[config.mk]
export PLATFORM = asap7
export DESIGN_NAME = rr_mux4_arbiter_flat
export DESIGN_NICKNAME = d
export VERILOG_FILES = /design/src/rtl/rr_mux4_arbiter_pkg.sv /design/src/rtl/rr_mux4_arbiter_if.sv /design/src/rtl/nBit4x1Multiplexer.sv /design/src/rtl/rr_pick4.sv /design/src/rtl/rr_mux4_arbiter.sv /design/src/flat_wrapper.sv
export SDC_FILE = /design/constraint.sdc
export NUM_CORES = 1
export LEC_CHECK = 0
export BUFFER_PORTS_ARGS = -buffer_cell BUFx2_ASAP7_75t_R
export CAP_MARGIN = 0
export CORE_MARGIN = 2
export CORE_UTILIZATION = 55
export CORNER = BC
export CTS_BUF_LIST = BUFx8_ASAP7_75t_R BUFx16f_ASAP7_75t_R
export DETAILED_ROUTE_END_ITERATION = 10
export GPL_TIMING_DRIVEN = 0
export PLACE_DENSITY_LB_ADDON = 0.2
export SYNTH_ARGS = -nofsm -noshare
export SYNTH_HDL_FRONTEND = slang
export SYNTH_SLANG_ARGS = --single-unit
export TNS_END_PERCENT = 5
[constraint.sdc]
# times in ps, capacitances in fF
create_clock -name clk -period 267 [get_ports clk]
set_input_delay 26.7 -clock clk [delete_from_list [all_inputs] [get_ports clk]]
set_output_delay 26.7 -clock clk [all_outputs]
set_load 0.5 [all_outputs]
[src/rtl/rr_mux4_arbiter_pkg.sv]
// Shared types and helpers for the four-way round-robin mux arbiter.
// Holds the FSM encoding, requester index constants and the one-hot helper.
package rr_mux4_arbiter_pkg;

  typedef enum logic {
    StIdle  = 1'b0,
    StGrant = 1'b1
  } state_e;

  localparam logic [1:0] IdxA = 2'd0;
  localparam logic [1:0] IdxB = 2'd1;
  localparam logic [1:0] IdxC = 2'd2;
  localparam logic [1:0] IdxD = 2'd3;

  function automatic logic [3:0] onehot4(logic [1:0] idx);
    return 4'b0001 << idx;
  endfunction

endpackage

[src/rtl/rr_mux4_arbiter_if.sv]
// Requester/consumer bundle for rr_mux4_arbiter: four request lines with data,
// and the registered grant, select, data and valid returned by the arbiter.
interface rr_mux4_arbiter_if #(
  parameter int unsigned N = 4
);

  logic [3:0]   REQ;
  logic [N-1:0] A;
  logic [N-1:0] B;
  logic [N-1:0] C;
  logic [N-1:0] D;
  logic [3:0]   GNT;
  logic [1:0]   S;
  logic [N-1:0] Y;
  logic         VALID;

  // Requester side drives requests and data; arbiter side returns the grant path.
  modport master (
    output REQ, A, B, C, D,
    input  GNT, S, Y, VALID
  );

  modport slave (
    input  REQ, A, B, C, D,
    output GNT, S, Y, VALID
  );

endinterface

[src/rtl/nBit4x1Multiplexer.sv]
// Plain n-bit 4:1 multiplexer; select value equals the requester index.
module nBit4x1Multiplexer
  import rr_mux4_arbiter_pkg::*;
#(
  parameter int unsigned n = 4
) (
  input  logic [n-1:0] a_i,
  input  logic [n-1:0] b_i,
  input  logic [n-1:0] c_i,
  input  logic [n-1:0] d_i,
  input  logic [1:0]   s_i,
  output logic [n-1:0] y_o
);

  always_comb begin
    y_o = a_i;
    unique case (s_i)
      IdxA:    y_o = a_i;
      IdxB:    y_o = b_i;
      IdxC:    y_o = c_i;
      IdxD:    y_o = d_i;
      default: y_o = a_i;
    endcase
  end

endmodule

[src/rtl/rr_pick4.sv]
// Combinational rotating priority encoder: first set request bit scanning
// upward from the pointer, wrapping modulo four.
module rr_pick4 (
  input  logic [3:0] req_i,
  input  logic [1:0] ptr_i,
  output logic       valid_o,
  output logic [1:0] idx_o
);

  always_comb begin
    logic [1:0] cand;
    valid_o = 1'b0;
    idx_o   = ptr_i;
    cand    = ptr_i;
    // Scan farthest-first so the candidate closest to the pointer wins last.
    for (int k = 3; k >= 0; k--) begin
      cand = ptr_i + 2'(k);
      if (req_i[cand]) begin
        valid_o = 1'b1;
        idx_o   = cand;
      end
    end
  end

endmodule

[src/rtl/rr_mux4_arbiter.sv]
// Round-robin arbiter sharing one N-bit 4:1 mux between requesters A-D, with a
// per-grant hold limit and registered grant, select, data and valid.
module rr_mux4_arbiter
  import rr_mux4_arbiter_pkg::*;
#(
  parameter int unsigned N        = 4,
  parameter int unsigned MAX_HOLD = 4
) (
  input  logic           clk,
  input  logic           rst,
  rr_mux4_arbiter_if.slave bus
);

  localparam int unsigned    CntW   = $clog2(MAX_HOLD + 1);
  localparam logic [CntW-1:0] CntMax = CntW'(MAX_HOLD);
  localparam logic [CntW-1:0] CntOne = CntW'(1);

  state_e          state_q, state_d;
  logic [1:0]      ptr_q, ptr_d;
  logic [1:0]      s_q, s_d;
  logic [3:0]      gnt_q, gnt_d;
  logic [CntW-1:0] cnt_q, cnt_d;
  logic [N-1:0]    y_q, y_d;
  logic            valid_q, valid_d;

  logic [3:0]   eligible;
  logic [3:0]   pick_req;
  logic [1:0]   pick_ptr;
  logic         pick_valid;
  logic [1:0]   pick_idx;
  logic [1:0]   ptr_next;
  logic         release_grant;
  logic [N-1:0] mux_y;

  assign ptr_next      = s_q + 2'd1;
  assign release_grant = !bus.REQ[s_q] || (cnt_q == CntMax);

  // The holder competes on release only when nobody else is asking.
  always_comb begin
    eligible = bus.REQ;
    if (bus.REQ != onehot4(s_q)) begin
      eligible = bus.REQ & ~onehot4(s_q);
    end
  end

  always_comb begin
    pick_req = bus.REQ;
    pick_ptr = ptr_q;
    if (state_q == StGrant) begin
      pick_req = eligible;
      pick_ptr = ptr_next;
    end
  end

  rr_pick4 u_pick (
    .req_i   (pick_req),
    .ptr_i   (pick_ptr),
    .valid_o (pick_valid),
    .idx_o   (pick_idx)
  );

  nBit4x1Multiplexer #(
    .n (N)
  ) u_mux (
    .a_i (bus.A),
    .b_i (bus.B),
    .c_i (bus.C),
    .d_i (bus.D),
    .s_i (s_q),
    .y_o (mux_y)
  );

  always_comb begin
    state_d = state_q;
    ptr_d   = ptr_q;
    s_d     = s_q;
    gnt_d   = gnt_q;
    cnt_d   = cnt_q;
    unique case (state_q)
      StIdle: begin
        if (pick_valid) begin
          gnt_d   = onehot4(pick_idx);
          s_d     = pick_idx;
          cnt_d   = CntOne;
          state_d = StGrant;
        end
      end
      StGrant: begin
        if (!release_grant) begin
          cnt_d = cnt_q + CntOne;
        end else begin
          ptr_d = ptr_next;
          if (pick_valid) begin
            gnt_d = onehot4(pick_idx);
            s_d   = pick_idx;
            cnt_d = CntOne;
          end else begin
            // S keeps its last value while idle.
            gnt_d   = 4'b0000;
            cnt_d   = '0;
            state_d = StIdle;
          end
        end
      end
      default: state_d = StIdle;
    endcase
  end

  always_comb begin
    y_d     = (|gnt_q) ? mux_y : y_q;
    valid_d = |gnt_q;
  end

  always_ff @(posedge clk) begin
    if (rst) begin
      state_q <= StIdle;
      ptr_q   <= 2'd0;
      s_q     <= 2'd0;
      gnt_q   <= 4'b0000;
      cnt_q   <= '0;
      y_q     <= '0;
      valid_q <= 1'b0;
    end else begin
      state_q <= state_d;
      ptr_q   <= ptr_d;
      s_q     <= s_d;
      gnt_q   <= gnt_d;
      cnt_q   <= cnt_d;
      y_q     <= y_d;
      valid_q <= valid_d;
    end
  end

  assign bus.GNT   = gnt_q;
  assign bus.S     = s_q;
  assign bus.Y     = y_q;
  assign bus.VALID = valid_q;

  gnt_onehot0_a: assert property (@(posedge clk) $onehot0(gnt_q));
  cnt_bound_a:   assert property (@(posedge clk) cnt_q <= CntMax);

endmodule

[src/flat_wrapper.sv]
// flat-port wrapper written by rule: the top's interface ports become plain ports
module rr_mux4_arbiter_flat import rr_mux4_arbiter_pkg::*;
#(
  parameter int unsigned N        = 4,
  parameter int unsigned MAX_HOLD = 4
)
  (clk, rst, bus_REQ, bus_A, bus_B, bus_C, bus_D, bus_GNT, bus_S, bus_Y, bus_VALID);
  rr_mux4_arbiter_if #(.N(N)) bus_i ();
  input  logic clk;
  input  logic rst;
  input wire logic [$bits(bus_i.REQ)-1:0] bus_REQ;
  input wire logic [$bits(bus_i.A)-1:0] bus_A;
  input wire logic [$bits(bus_i.B)-1:0] bus_B;
  input wire logic [$bits(bus_i.C)-1:0] bus_C;
  input wire logic [$bits(bus_i.D)-1:0] bus_D;
  output wire logic [$bits(bus_i.GNT)-1:0] bus_GNT;
  output wire logic [$bits(bus_i.S)-1:0] bus_S;
  output wire logic [$bits(bus_i.Y)-1:0] bus_Y;
  output wire logic [$bits(bus_i.VALID)-1:0] bus_VALID;
  assign bus_i.REQ = bus_REQ;
  assign bus_i.A = bus_A;
  assign bus_i.B = bus_B;
  assign bus_i.C = bus_C;
  assign bus_i.D = bus_D;
  assign bus_GNT = bus_i.GNT;
  assign bus_S = bus_i.S;
  assign bus_Y = bus_i.Y;
  assign bus_VALID = bus_i.VALID;
  rr_mux4_arbiter #(.N(N), .MAX_HOLD(MAX_HOLD)) u_core (.clk(clk), .rst(rst), .bus(bus_i));
endmodule
* Word level (Yosys, flattened, before mapping) *
Cells that the tools add are included.

word-level totals
  bits in registers = 17
  bits of input ports = 22
  output and inout port bits = 11
  logic and storage cells = 71

cells by class
  add/sub/neg operators = 5
  magnitude comparators = 5
  equal/unequal tests = 7
  shift-type cells = 2
  muxes and demuxes = 36
  bitwise logic cells = 3
  reductions and logical operators = 6

operator list
  kind                                                                          number
  4-bit 2-to-1 mux                                                              5
  4-bit case mux with 4 select lines                                            1
  2-bit by 3-bit less-than comparator with 1-bit output, second input constant  5
  2-bit 2-to-1 mux                                                              7
  1-bit 2-to-1 mux                                                              12
  1-bit binary-select mux with 2-bit select                                     5
  4-bit case mux with 2 select lines                                            1
  1-bit by 2-bit << shifter with 4-bit output, first input constant             2
  3-bit 2-to-1 mux                                                              2
  3-bit case mux with 2 select lines                                            1
  2-bit by 1-bit adder with 2-bit output, second input constant                 2
  2-bit adder, second input constant                                            2
  4-bit bitwise AND                                                             1
  2-bit == test, second input constant                                          2
  4-bit != test                                                                 1
  4-bit inverter                                                                1
  2-bit case mux with 2 select lines                                            1
  2-bit AND reduction                                                           2
  4-bit OR reduction                                                            1
  3-bit by 1-bit adder with 3-bit output, second input constant                 1
  3-bit == test, second input constant                                          1
  2-bit by 1-bit == test with 1-bit output, second input constant               1
  2-bit zero test                                                               1
  2-bit by 1-bit != test with 1-bit output, second input constant               1
  5 further kinds                                                               5

* Longest topological paths before layout *
Gate-level depths: netlist of the first run.

  depth in word-level cells = 15
  gate-level depth with buffers = 9
  gate-level depth less buffers = 8

* Hierarchy *
From an unflattened synthesis of the first run, not the netlist that was laid out.

second synthesis, totals
  cells, all modules = 172
  area, all modules = 19.683 µm²

modules (own cells, without submodules)
  module              times used  cells each  area each (µm²)  seq. area each (µm²)
  rr_mux4_arbiter     1           123         14.944           4.957
  nBit4x1Multiplexer  1           31          2.901            0.000
  rr_pick4            1           18          1.837            0.000

* Worst setup path before layout of the first run *
No wires, ideal clock.

  kind = reg2reg
  start = register u_core.s_q[0] (netlist: u_core.bus.S[0])
  end = register u_core.s_q[0] (netlist: u_core.bus.S[0])
  setup time = 15.3 ps
  arrival time = 213.2 ps
  required time = 251.7 ps
  slack = 38.5 ps
  stages on the path, launching flop included = 10
  buffers on the path = 1
  clock period less this slack = 228.5 ps
  path through = DFFHQNx1 -> BUFx6f -> OR3x1 -> OR4x1 -> NAND2x2 -> OA31x2 -> OR3x1 -> OA211x2 -> AND2x4 -> AO32x2

between the ends
  word-level cells in the longest chain between the ends = 14
  elaborated cells between the ends (all ways) = 35
  classes of those cells = 4 x add/sub; 2 x eq/ne; 1 x shift; 24 x mux; 2 x bitwise; 2 x reduce/logical

ends and longest elaborated chain
  what                                                                             RTL line                text
  start: declaration                                                               rr_mux4_arbiter.sv:20   logic [1:0] s_q, s_d;
  start signal: assignment                                                         rr_mux4_arbiter.sv:118  s_q <= 2'd0;
  start signal: assignment                                                         rr_mux4_arbiter.sv:126  s_q <= s_d;
  branches (longest 14 deep; another with 2-bit by 1-bit adder with 2-bit output)  n/a

Parallel ways; which one is timed is not known. The select of a mux whose other input is x is not followed.
A chain may end at the register's enable or synchronous reset.

* Worst setup path in the final report of the first run *
  start = register u_core.s_q[0] (netlist: u_core.bus.S[0])
  end = register u_core.gnt_q[1] (netlist: u_core.bus.GNT[1])

between the ends
  word-level cells in the longest chain between the ends = 15
  elaborated cells between the ends (all ways) = 39
  classes of those cells = 4 x add/sub; 3 x eq/ne; 2 x shift; 25 x mux; 2 x bitwise; 3 x reduce/logical

ends and longest elaborated chain
  what                                                                             RTL line                text
  branches (longest 15 deep; another with 2-bit by 1-bit adder with 2-bit output)  n/a
  end signal: assignment                                                           rr_mux4_arbiter.sv:127  gnt_q <= gnt_d;
  end: declaration                                                                 rr_mux4_arbiter.sv:21   logic [3:0] gnt_q, gnt_d;

Parallel ways; which one is timed is not known. The select of a mux whose other input is x is not followed.

==> flow_metrics.tcl, run 1 <==
set metrics [dict create \
    reg2reg_depth 9 \
    cts_tree "built" \
    dieArea_um2 96.79 \
    synthAdderAreaFrac_pct 0 \
    num_vias 1547 \
    nNetsFinal 224 \
    min_period_ps 235.9 \
    syn_inst 166 \
    synth-compound-area-share_pct 33.13 \
    grt_pass1_wl_um 644 \
    postSynthAreaPerCell_um2 0.1130 \
    grt_setup_unrepaired "no" \
    synth_top_area_share_pct 26.44 \
    cp_data_required_time_ps 290 \
    post-route-period-util_pct 88.34 \
    clock_skew_ps 1.068 \
    grt_pass1_vias 1522 \
    viasPerCell 6.366 \
    ys_ff_latch 17 \
    antenna_cells 0 \
    worst_pin_slew_ps 41.79 \
    layout-drive-gt1-share_pct 43.28 \
    syn_nets 188 \
    arrival_ps 259 \
    timing.hold.ws_ps 11.09 \
    dr.pass1.iters 3 \
    io_pins 33 \
    peakVddDrop_mv 11.22 \
    cts_setup_buffers 0 \
    setup_viol 0 \
    syn_to_final_growth_pct 21.62 \
    p_leak_nw 13.88 \
    final_common_cell "BUFx2" \
    setup_tns_ps 0 \
    worstPathMaxFanout 6 \
    rows 21 \
    drc 0 \
    drt_wl_total_um 399 \
    clkLatencyLatePin_ps 33 \
    maxSlewHeadroom_pct 86.94 \
    holdPathStages 2 \
    dp_hpwl_um 338.2 \
    core-area_um2 32.76 \
    grt_use_total_pct 4.928 \
    status "finished clean" \
    yosysWarnings 1 \
    min_path_type "in2reg" \
    fmax_mhz 4240 \
    most-common-layout-cells "BUFx2 (35), INVx1 (31), DFFHQNx1 (17)" \
    ys_types 32 \
    overflow 0 \
    post_cts_resized 0 \
    n_fill_cell 185 \
    crit_type "reg2reg" \
    place.gp.congestion 0.5220 \
    p_per_area_nw_per_um2 19070 \
    initial_utilization_pct 57.23 \
    cts_hold_buffers 0 \
    clk_pin_slew_ps 10 \
    numCtsBuffers 3 \
    grt_max_degree 11 \
    dp_cells 239 \
    io_buffers 31 \
    slew_viol_final 0 \
    h-tree-depth 1 \
    synth_top_area_cell "DFFHQNx1" \
    seq_area_frac_synth_pct 26.44 \
    syn_area_um2 18.75 \
    synth_xor_area_share_pct 0.8554 \
    instances_no_fill 243 \
    cts_buffer_depth 2 \
    hold_viol 0 \
    crit_path_start_kind "flip-flop" \
    initialDrtViolationCount 44 \
    synth_comb_area_leader "compound AO/OA/AOI/OAI gates" \
    cts_root_buf "BUFx8" \
    synthSimpleGateAreaFrac_pct 28.93 \
    cp-end-kind "flip-flop" \
    cts_sinks 17 \
    wire_per_inst_um 1.642 \
    die_x_um 9.838 \
    fp.dieH_um 9.838 \
    max_cap_violations 0 \
    yosys-top-cells-area "DFFHQNx1 (26%), OA211x2 (8.7%), NAND2x1 (7.5%), INVx1 (7.0%), OR3x1 (6.1%)" \
    ant_nets 0 \
]
cells by family (layout without fill, tap and decap cells):
| group | after synthesis | count (layout) |
|---|---|---|
| AO/OA/AOI/OAI | 52 | 52 |
| flip-flops | 17 | 17 |
| AND/OR/NAND/NOR | 58 | 58 |
| XOR/XNOR | 1 | 1 |
| buffers and inverters | 38 | 73 |
cells in the mapped netlist, drive strengths merged:
master	n
NOR2	6
NAND2	17
OA21	7
AND4	1
AND2	8
AO22	1
OR4	4
BUF	7
OAI22	4
OAI21	2
INV	31
OA211	14
AO32	1
OR3	14
NAND3	1
AOI21	5
DFFHQN	17
AND3	3
AO21	13
XOR2	1
OR2	4
OA31	3
AO31	1
OA22	1
routing by layer:
layer / global-route usage [%] / vias up / wire (um)
M3: 10.60 / 83 / 205
M6: 0 / 0 / 0
M7: 0 / - / 0
M5: 2.602 / 0 / 24
M2: 9.277 / 806 / 140
M4: 1.403 / 23 / 28
M1: - / 635 / -
registers in the layout, indices dropped and copies added, names as in the netlist:
name and flops:
u_core.bus.S 2, u_core.bus.GNT 4, u_core.state_q 1, u_core.cnt_q 3, u_core.bus.VALID 1, u_core.ptr_q 2
u_core.bus.Y 4
cell type report:
type	count	area (um2)	area share [%]
multi-input cells	111	11.80	51.73
flip-flops and latches	17	4.957	21.74
repair buffers	31	2.260	9.910
inverters	31	1.385	6.074
well taps	42	1.225	5.371
plain buffers	7	0.6124	2.685
clock buffers	3	0.5249	2.302
clock inverters	1	0.04374	0.1918
worst max-delay path, cell delays in order (launching register included):
cell and delay [ps]:
DFFHQNx1 38, BUFx6f 18, OR3x1 22, OR4x1 34, NAND2x2 14, OA31x2 27, OR4x2 20, NAND2x1 10
OR3x1 27, OAI22x1 12
path summary, 6_finish.rpt:
kind / startpoint / to / slack (ps)
setup / recovery: u_core.bus.S[0]$_SDFFE_PP0P_ / u_core.bus.GNT[1]$_SDFFE_PP0P_ / 31
hold / removal: rst / u_core.cnt_q[1]$_SDFFE_PP0P_ / 11
setup reg to reg: u_core.bus.S[0]$_SDFFE_PP0P_ / u_core.bus.GNT[1]$_SDFFE_PP0P_ / 31
hold reg to reg: u_core.bus.GNT[3]$_SDFFE_PP0P_ / u_core.bus.GNT[3]$_SDFFE_PP0P_ / 38
metrics by stage:
stage / power, mW / setup WS (ps) / utilization (%) / area, um2
after floorplan: 0.3143 / 38.52 / - / 18.75
after global placement: 0.3514 / 32.37 / 67.87 / 22.23
after detailed placement: 0.3547 / 31.11 / 67.87 / 22.23
after CTS: 0.4367 / 33.01 / 69.60 / 22.80
after global routing: 0.4489 / 26.67 / 69.60 / 22.80
final: 0.4348 / 31.13 / 69.60 / 22.80
power breakdown:
part	switching (mW)	internal [mW]	leakage (nW)	total (mW)
sequential	0.0120	0.129	2.75	0.141
combinational	0.103	0.108	10.7	0.211
clock	0.0313	0.0517	0.473	0.0830
total	0.146	0.288	13.9	0.435
No activity file was read; power rests on OpenSTA's default activity.
==> run 2, diff against run 1 <==
==> constraint.sdc (replaced) <==
# times in ps, capacitances in fF
create_clock -name clk -period 267 [get_ports clk]
set_input_delay 13.35 -clock clk [delete_from_list [all_inputs] [get_ports clk]]
set_output_delay 13.35 -clock clk [all_outputs]
set_load 0.5 [all_outputs]
==> flow_metrics.tcl, run 2 (synthesis results as in run 1) <==
set metrics [dict create \
    cp_top_family "simple AND/OR/NAND/NOR gates" \
    setup_tns_ps 0 \
    clkLatencyLatePin_ps 33 \
    reg2reg_depth 9 \
    crit_type "reg2reg" \
    viasPerCell 6.357 \
    post-route-period-util_pct 88.27 \
    drc 0 \
    worstPathMaxFanout 6 \
    worst_pin_slew_ps 41.79 \
    core-area_um2 32.76 \
    initialDrtViolationCount 45 \
    holdPathStages 3 \
    clkPwrFrac_pct 19.1 \
    grt_pass1_vias 1528 \
    rows 21 \
    pwr-share-seq_pct 32.3 \
    arrival_ps 259 \
    worstReg2RegEnd "u_core.bus.GNT[1]$_SDFFE_PP0P_" \
    fmax_mhz 4243 \
    grt_setup_unrepaired "no" \
    cp_slowest_stage_delay_ps 38 \
    cp_num_buf_inv 1 \
    hold_viol 0 \
    worstPathCellList "BUFx6f -> OR3x1 -> OR4x1 -> NAND2x2 -> OA31x2 -> OR4x2 -> NAND2x1 -> OR3x1 -> OAI22x1" \
    final_common_cell "BUFx2" \
    setup_viol 0 \
    dr.pass1.iters 3 \
    status "finished clean" \
    n_fill_cell 184 \
    max_cap_violations 0 \
    p_per_area_nw_per_um2 19030 \
    cts_root_buf "BUFx8" \
    min_path_type "in2reg" \
    netSwitchingFraction_pct 33.68 \
    overflow 0 \
    antenna_cells 0 \
    cp_common_cell "OR3x1" \
    fp.dieH_um 9.838 \
    clock_skew_ps 1.059 \
    cp_data_required_time_ps 290 \
    slew_viol_final 0 \
    cellInternalPower_mw 0.2886 \
    h-tree-depth 1 \
    nNetsFinal 225 \
    final_util_pct 69.83 \
    dp_hpwl_um 338.2 \
    min_period_ps 235.7 \
    cts_sinks 17 \
    drt_wl_total_um 399 \
    grt_use_total_pct 4.942 \
    io_buffers 31 \
    rrSetupSlack_ps 31 \
    cts_buffer_depth 2 \
    maxSlewHeadroom_pct 86.94 \
    crit_path_start_kind "flip-flop" \
    clk_pin_slew_ps 10 \
    crit_slowest_cell "DFFHQNx1" \
    critical_path.endpoint "u_core.bus.GNT[1]$_SDFFE_PP0P_" \
    p_leak_nw 13.92 \
    cp-startpoint "u_core.bus.S[0]$_SDFFE_PP0P_" \
    wire_per_inst_um 1.635 \
    dieArea_um2 96.79 \
    cp-end-kind "flip-flop" \
    power.net_switching_mw 0.1466 \
    num_vias 1551 \
    initial_utilization_pct 57.23 \
    peakVddDrop_mv 11.22 \
    place.gp.congestion 0.5220 \
    pwr-share-comb_pct 48.6 \
    layout-drive-gt1-share_pct 43.56 \
    cts_tree "built" \
    rr_startpoint "u_core.bus.S[0]$_SDFFE_PP0P_" \
    io_pins 33 \
    post_cts_resized 0 \
    numCtsBuffers 3 \
    ant_nets 0 \
    most-common-layout-cells "BUFx2 (36), INVx1 (31), DFFHQNx1 (17)" \
    die_x_um 9.838 \
    grt_max_degree 11 \
    syn_to_final_growth_pct 22.01 \
    cp.depth 9 \
    grt_pass1_wl_um 647 \
    cts_setup_buffers 0 \
]
==> run 2: cell types whose count changed in the layout (fill, tap and decap cells not counted) <==
cell,before,now
BUFx2,35,36
==> run 2: worst min-delay path by stage <==
stage	startpoint	to	slack [ps]
after global routing	rst	u_core.cnt_q[1]$_SDFFE_PP0P_	10
after CTS	rst	u_core.cnt_q[1]$_SDFFE_PP0P_	9
final	rst	u_core.cnt_q[1]$_SDFFE_PP0P_	9
after floorplan	rst	u_core.cnt_q[2]$_SDFFE_PP0P_	30
after detailed placement	rst	u_core.cnt_q[1]$_SDFFE_PP0P_	33
after global placement	rst	u_core.cnt_q[1]$_SDFFE_PP0P_	32
==> run 2: per-layer routing <==
| layer | global-route usage, % | vias up | wire length (um) |
|---|---|---|---|
| M4 | 1.403 | 23 | 26 |
| M1 | - | 637 | - |
| M7 | 0 | - | 0 |
| M2 | 9.277 | 808 | 141 |
| M3 | 10.66 | 83 | 206 |
| M6 | 0 | 0 | 0 |
| M5 | 2.602 | 0 | 24 |
==> run 2: power groups by stage <==
stage / Sequential, mW / Combinational, mW / Clock (mW)
after detailed placement: 0.143 / 0.211 / 0
after CTS: 0.141 / 0.212 / 0.0839
after global routing: 0.141 / 0.221 / 0.0869
final: 0.141 / 0.212 / 0.0830
after floorplan: 0.142 / 0.173 / 0
after global placement: 0.143 / 0.209 / 0
==> run 2: final cells by class <==
type	instances	area, um2	area share (%)
Multi-Input combinational cell	111	11.80	51.56
Clock inverter	1	0.04374	0.1912
Buffer	7	0.6124	2.677
Inverter	31	1.385	6.055
Clock buffer	3	0.5249	2.294
Sequential cell	17	4.957	21.67
Tap cell	42	1.225	5.354
Timing Repair Buffer	32	2.333	10.20
==> run 2: worst min-delay path, stage by stage <==
cell and delay (ps):
BUFx2 10, BUFx2 21, AOI21x1 8
==> run 2: repair_timing <==
| action | in CTS | in global routing |
|---|---|---|
| endpoints found under the hold margin | 2 | 0 |
| hold buffers | 1 | 0 |
| setup endpoints to repair | 0 | 0 |
==> run 2: metrics by stage <==
stage	power (mW)	hold WS, ps	setup slack [ps]	cell area, um2	instances
after detailed placement	0.3547	32.96	31.11	22.23	239
after global routing	0.4493	10.36	26.67	22.88	244
final	0.4353	9.242	31.32	22.88	244
after global placement	0.3514	32.40	32.37	22.23	239
after floorplan	0.3143	29.93	38.52	18.75	166
after CTS	0.4370	8.914	33.01	22.88	244
==> run 3, diff against run 2 <==
CORE_UTILIZATION = 49   (was 55)
clock period = 215 ps   (was 267 ps; I/O delays follow)
==> flow_metrics.tcl, run 3 (synthesis results as in run 1) <==
set metrics [dict create \
    setup_tns_ps -80.53 \
    fmax_mhz 4327 \
    peakVddDrop_mv 5.654 \
    grt_use_total_pct 5.186 \
    status "complete, but fails checks" \
    worstPathCellList "BUFx6f -> OR3x1 -> OR4x1 -> NAND2x2 -> OA31x2 -> OR4x2 -> NAND2x1 -> OR3x1 -> OAI22x1" \
    place_area_um2 22.29 \
    layout-drive-gt1-share_pct 44.66 \
    viasPerCell 6.204 \
    core-area_um2 36.25 \
    clkLatencyLatePin_ps 33 \
    ant_nets 0 \
    min_period_ps 231.1 \
    p_per_area_nw_per_um2 23690 \
    final_util_pct 64.48 \
    crit_slowest_cell "DFFHQNx1" \
    io_pins 33 \
    die_x_um 10.19 \
    stdcell_area_um2 23.37 \
    cp_data_required_time_ps 239 \
    syn_to_final_growth_pct 24.65 \
    register_area_um2 4.957 \
    grt_max_degree 11 \
    place.gp.congestion 0.5322 \
    final_common_cell "BUFx2" \
    clk_pin_slew_ps 11 \
    hold_viol 0 \
    multi_input_area_um2 11.80 \
    drt_wl_total_um 429 \
    setup_ws_ps -16.10 \
    numCtsBuffers 3 \
    max_cap_violations 0 \
    cp_common_cell "OR3x1" \
    cts_buffer_depth 2 \
    post-route-period-util_pct 107.5 \
    drc 0 \
    setup_viol 7 \
    cp_num_buf_inv 1 \
    initialDrtViolationCount 25 \
    dieArea_um2 103.7 \
    worstPathMaxFanout 6 \
    cp_top_family "simple AND/OR/NAND/NOR gates" \
    grt_setup_unrepaired "yes" \
    num_vias 1551 \
    io_buffers 31 \
    cts_root_buf "BUFx8" \
    rows 22 \
    violations "negative setup slack" \
    p_leak_nw 14.53 \
    crit_type "reg2reg" \
    nNetsFinal 229 \
    h-tree-depth 1 \
    slew_viol_final 0 \
    cp_slowest_stage_delay_ps 37 \
    cp-end-kind "flip-flop" \
    min_path_type "in2reg" \
    grt_pass1_wl_um 680 \
    clock_skew_ps 0.8248 \
    n_fill_cell 192 \
    antenna_cells 0 \
    grt_pass1_vias 1530 \
    worst_pin_slew_ps 41.33 \
    most-common-layout-cells "BUFx2 (36), INVx1 (31), DFFHQNx1 (17)" \
    overflow 0 \
    cts_sinks 17 \
    fp.dieH_um 10.19 \
    dp_hpwl_um 354.6 \
    crit_path_start_kind "flip-flop" \
    arrival_ps 255 \
    initial_utilization_pct 51.73 \
    dr.pass1.iters 4 \
    maxSlewHeadroom_pct 87.08 \
    wire_per_inst_um 1.716 \
    cts_tree "built" \
]
-- run 3: cell count changes in the layout (fill, tap and decap cells not counted), sizes merged --
cell / change
BUF: +4
-- run 3: stage by stage --
stage | hold slack (ps) | worst slack (ps) | total power [mW] | std cells
2_1_floorplan | 27.33 | -11.89 | 0.3903 | 166
5_1_grt | 4.690 | -19.99 | 0.5728 | 250
6_report | 4.418 | -16.10 | 0.5537 | 250
3_3_place_gp | 29.63 | -18.10 | 0.4375 | 241
3_5_place_dp | 30.01 | -19.14 | 0.4425 | 241
4_1_cts | 3.608 | -15.98 | 0.5473 | 247
-- run 3: worst min-delay path, cell delays in order --
cell,delay [ps]
BUFx2,14
NOR2x1,7
AO32x2,16
-- run 3: final timing paths --
check                           depth (start not counted)                           start  slack, ps                              to
worst max-delay path                                    9    u_core.bus.S[0]$_SDFFE_PP0P_        -16  u_core.bus.GNT[0]$_SDFFE_PP0P_
worst min-delay path                                    3                             rst          4    u_core.bus.S[0]$_SDFFE_PP0P_
worst min register to register                          1  u_core.bus.GNT[0]$_SDFFE_PP0P_         38  u_core.bus.GNT[0]$_SDFFE_PP0P_
worst max register to register                          9    u_core.bus.S[0]$_SDFFE_PP0P_        -16  u_core.bus.GNT[0]$_SDFFE_PP0P_
-- run 3: cell type report --
class | instances | area share, %
Buffer | 7 | 2.994
Inverter | 31 | 5.926
Timing Repair Buffer | 36 | 11.48
Clock inverter | 1 | 0.1871
Multi-Input combinational cell | 111 | 50.47
Sequential cell | 17 | 21.21
Tap cell | 44 | 5.490
Clock buffer | 3 | 2.246
-- run 3: timing repair --
action	4_1_cts	5_1_grt
endpoints found under the hold margin	5	0
resized for setup	1	1
setup buffers	1	3
pin swaps	2	8
setup endpoints to repair	7	8
hold buffers	1	0
-- run 3: routing by layer --
layer  GRT usage, %  share of wire (%)  wire [um]  vias to the layer above
M1                -                  -          -                      645
M3            10.38                 47        200                       85
M5            1.853                4.4         19                        0
M4            3.160                 12         51                       18
M6                0                  0          0                        0
M7                0                  0          0                        -
M2            9.923                 37        157                      803
-- run 3: power by group --
group          total, mW  internal [mW]  switching (mW)
Combinational      0.273          0.142           0.132
Sequential         0.174          0.160          0.0146
Clock              0.106         0.0643          0.0418
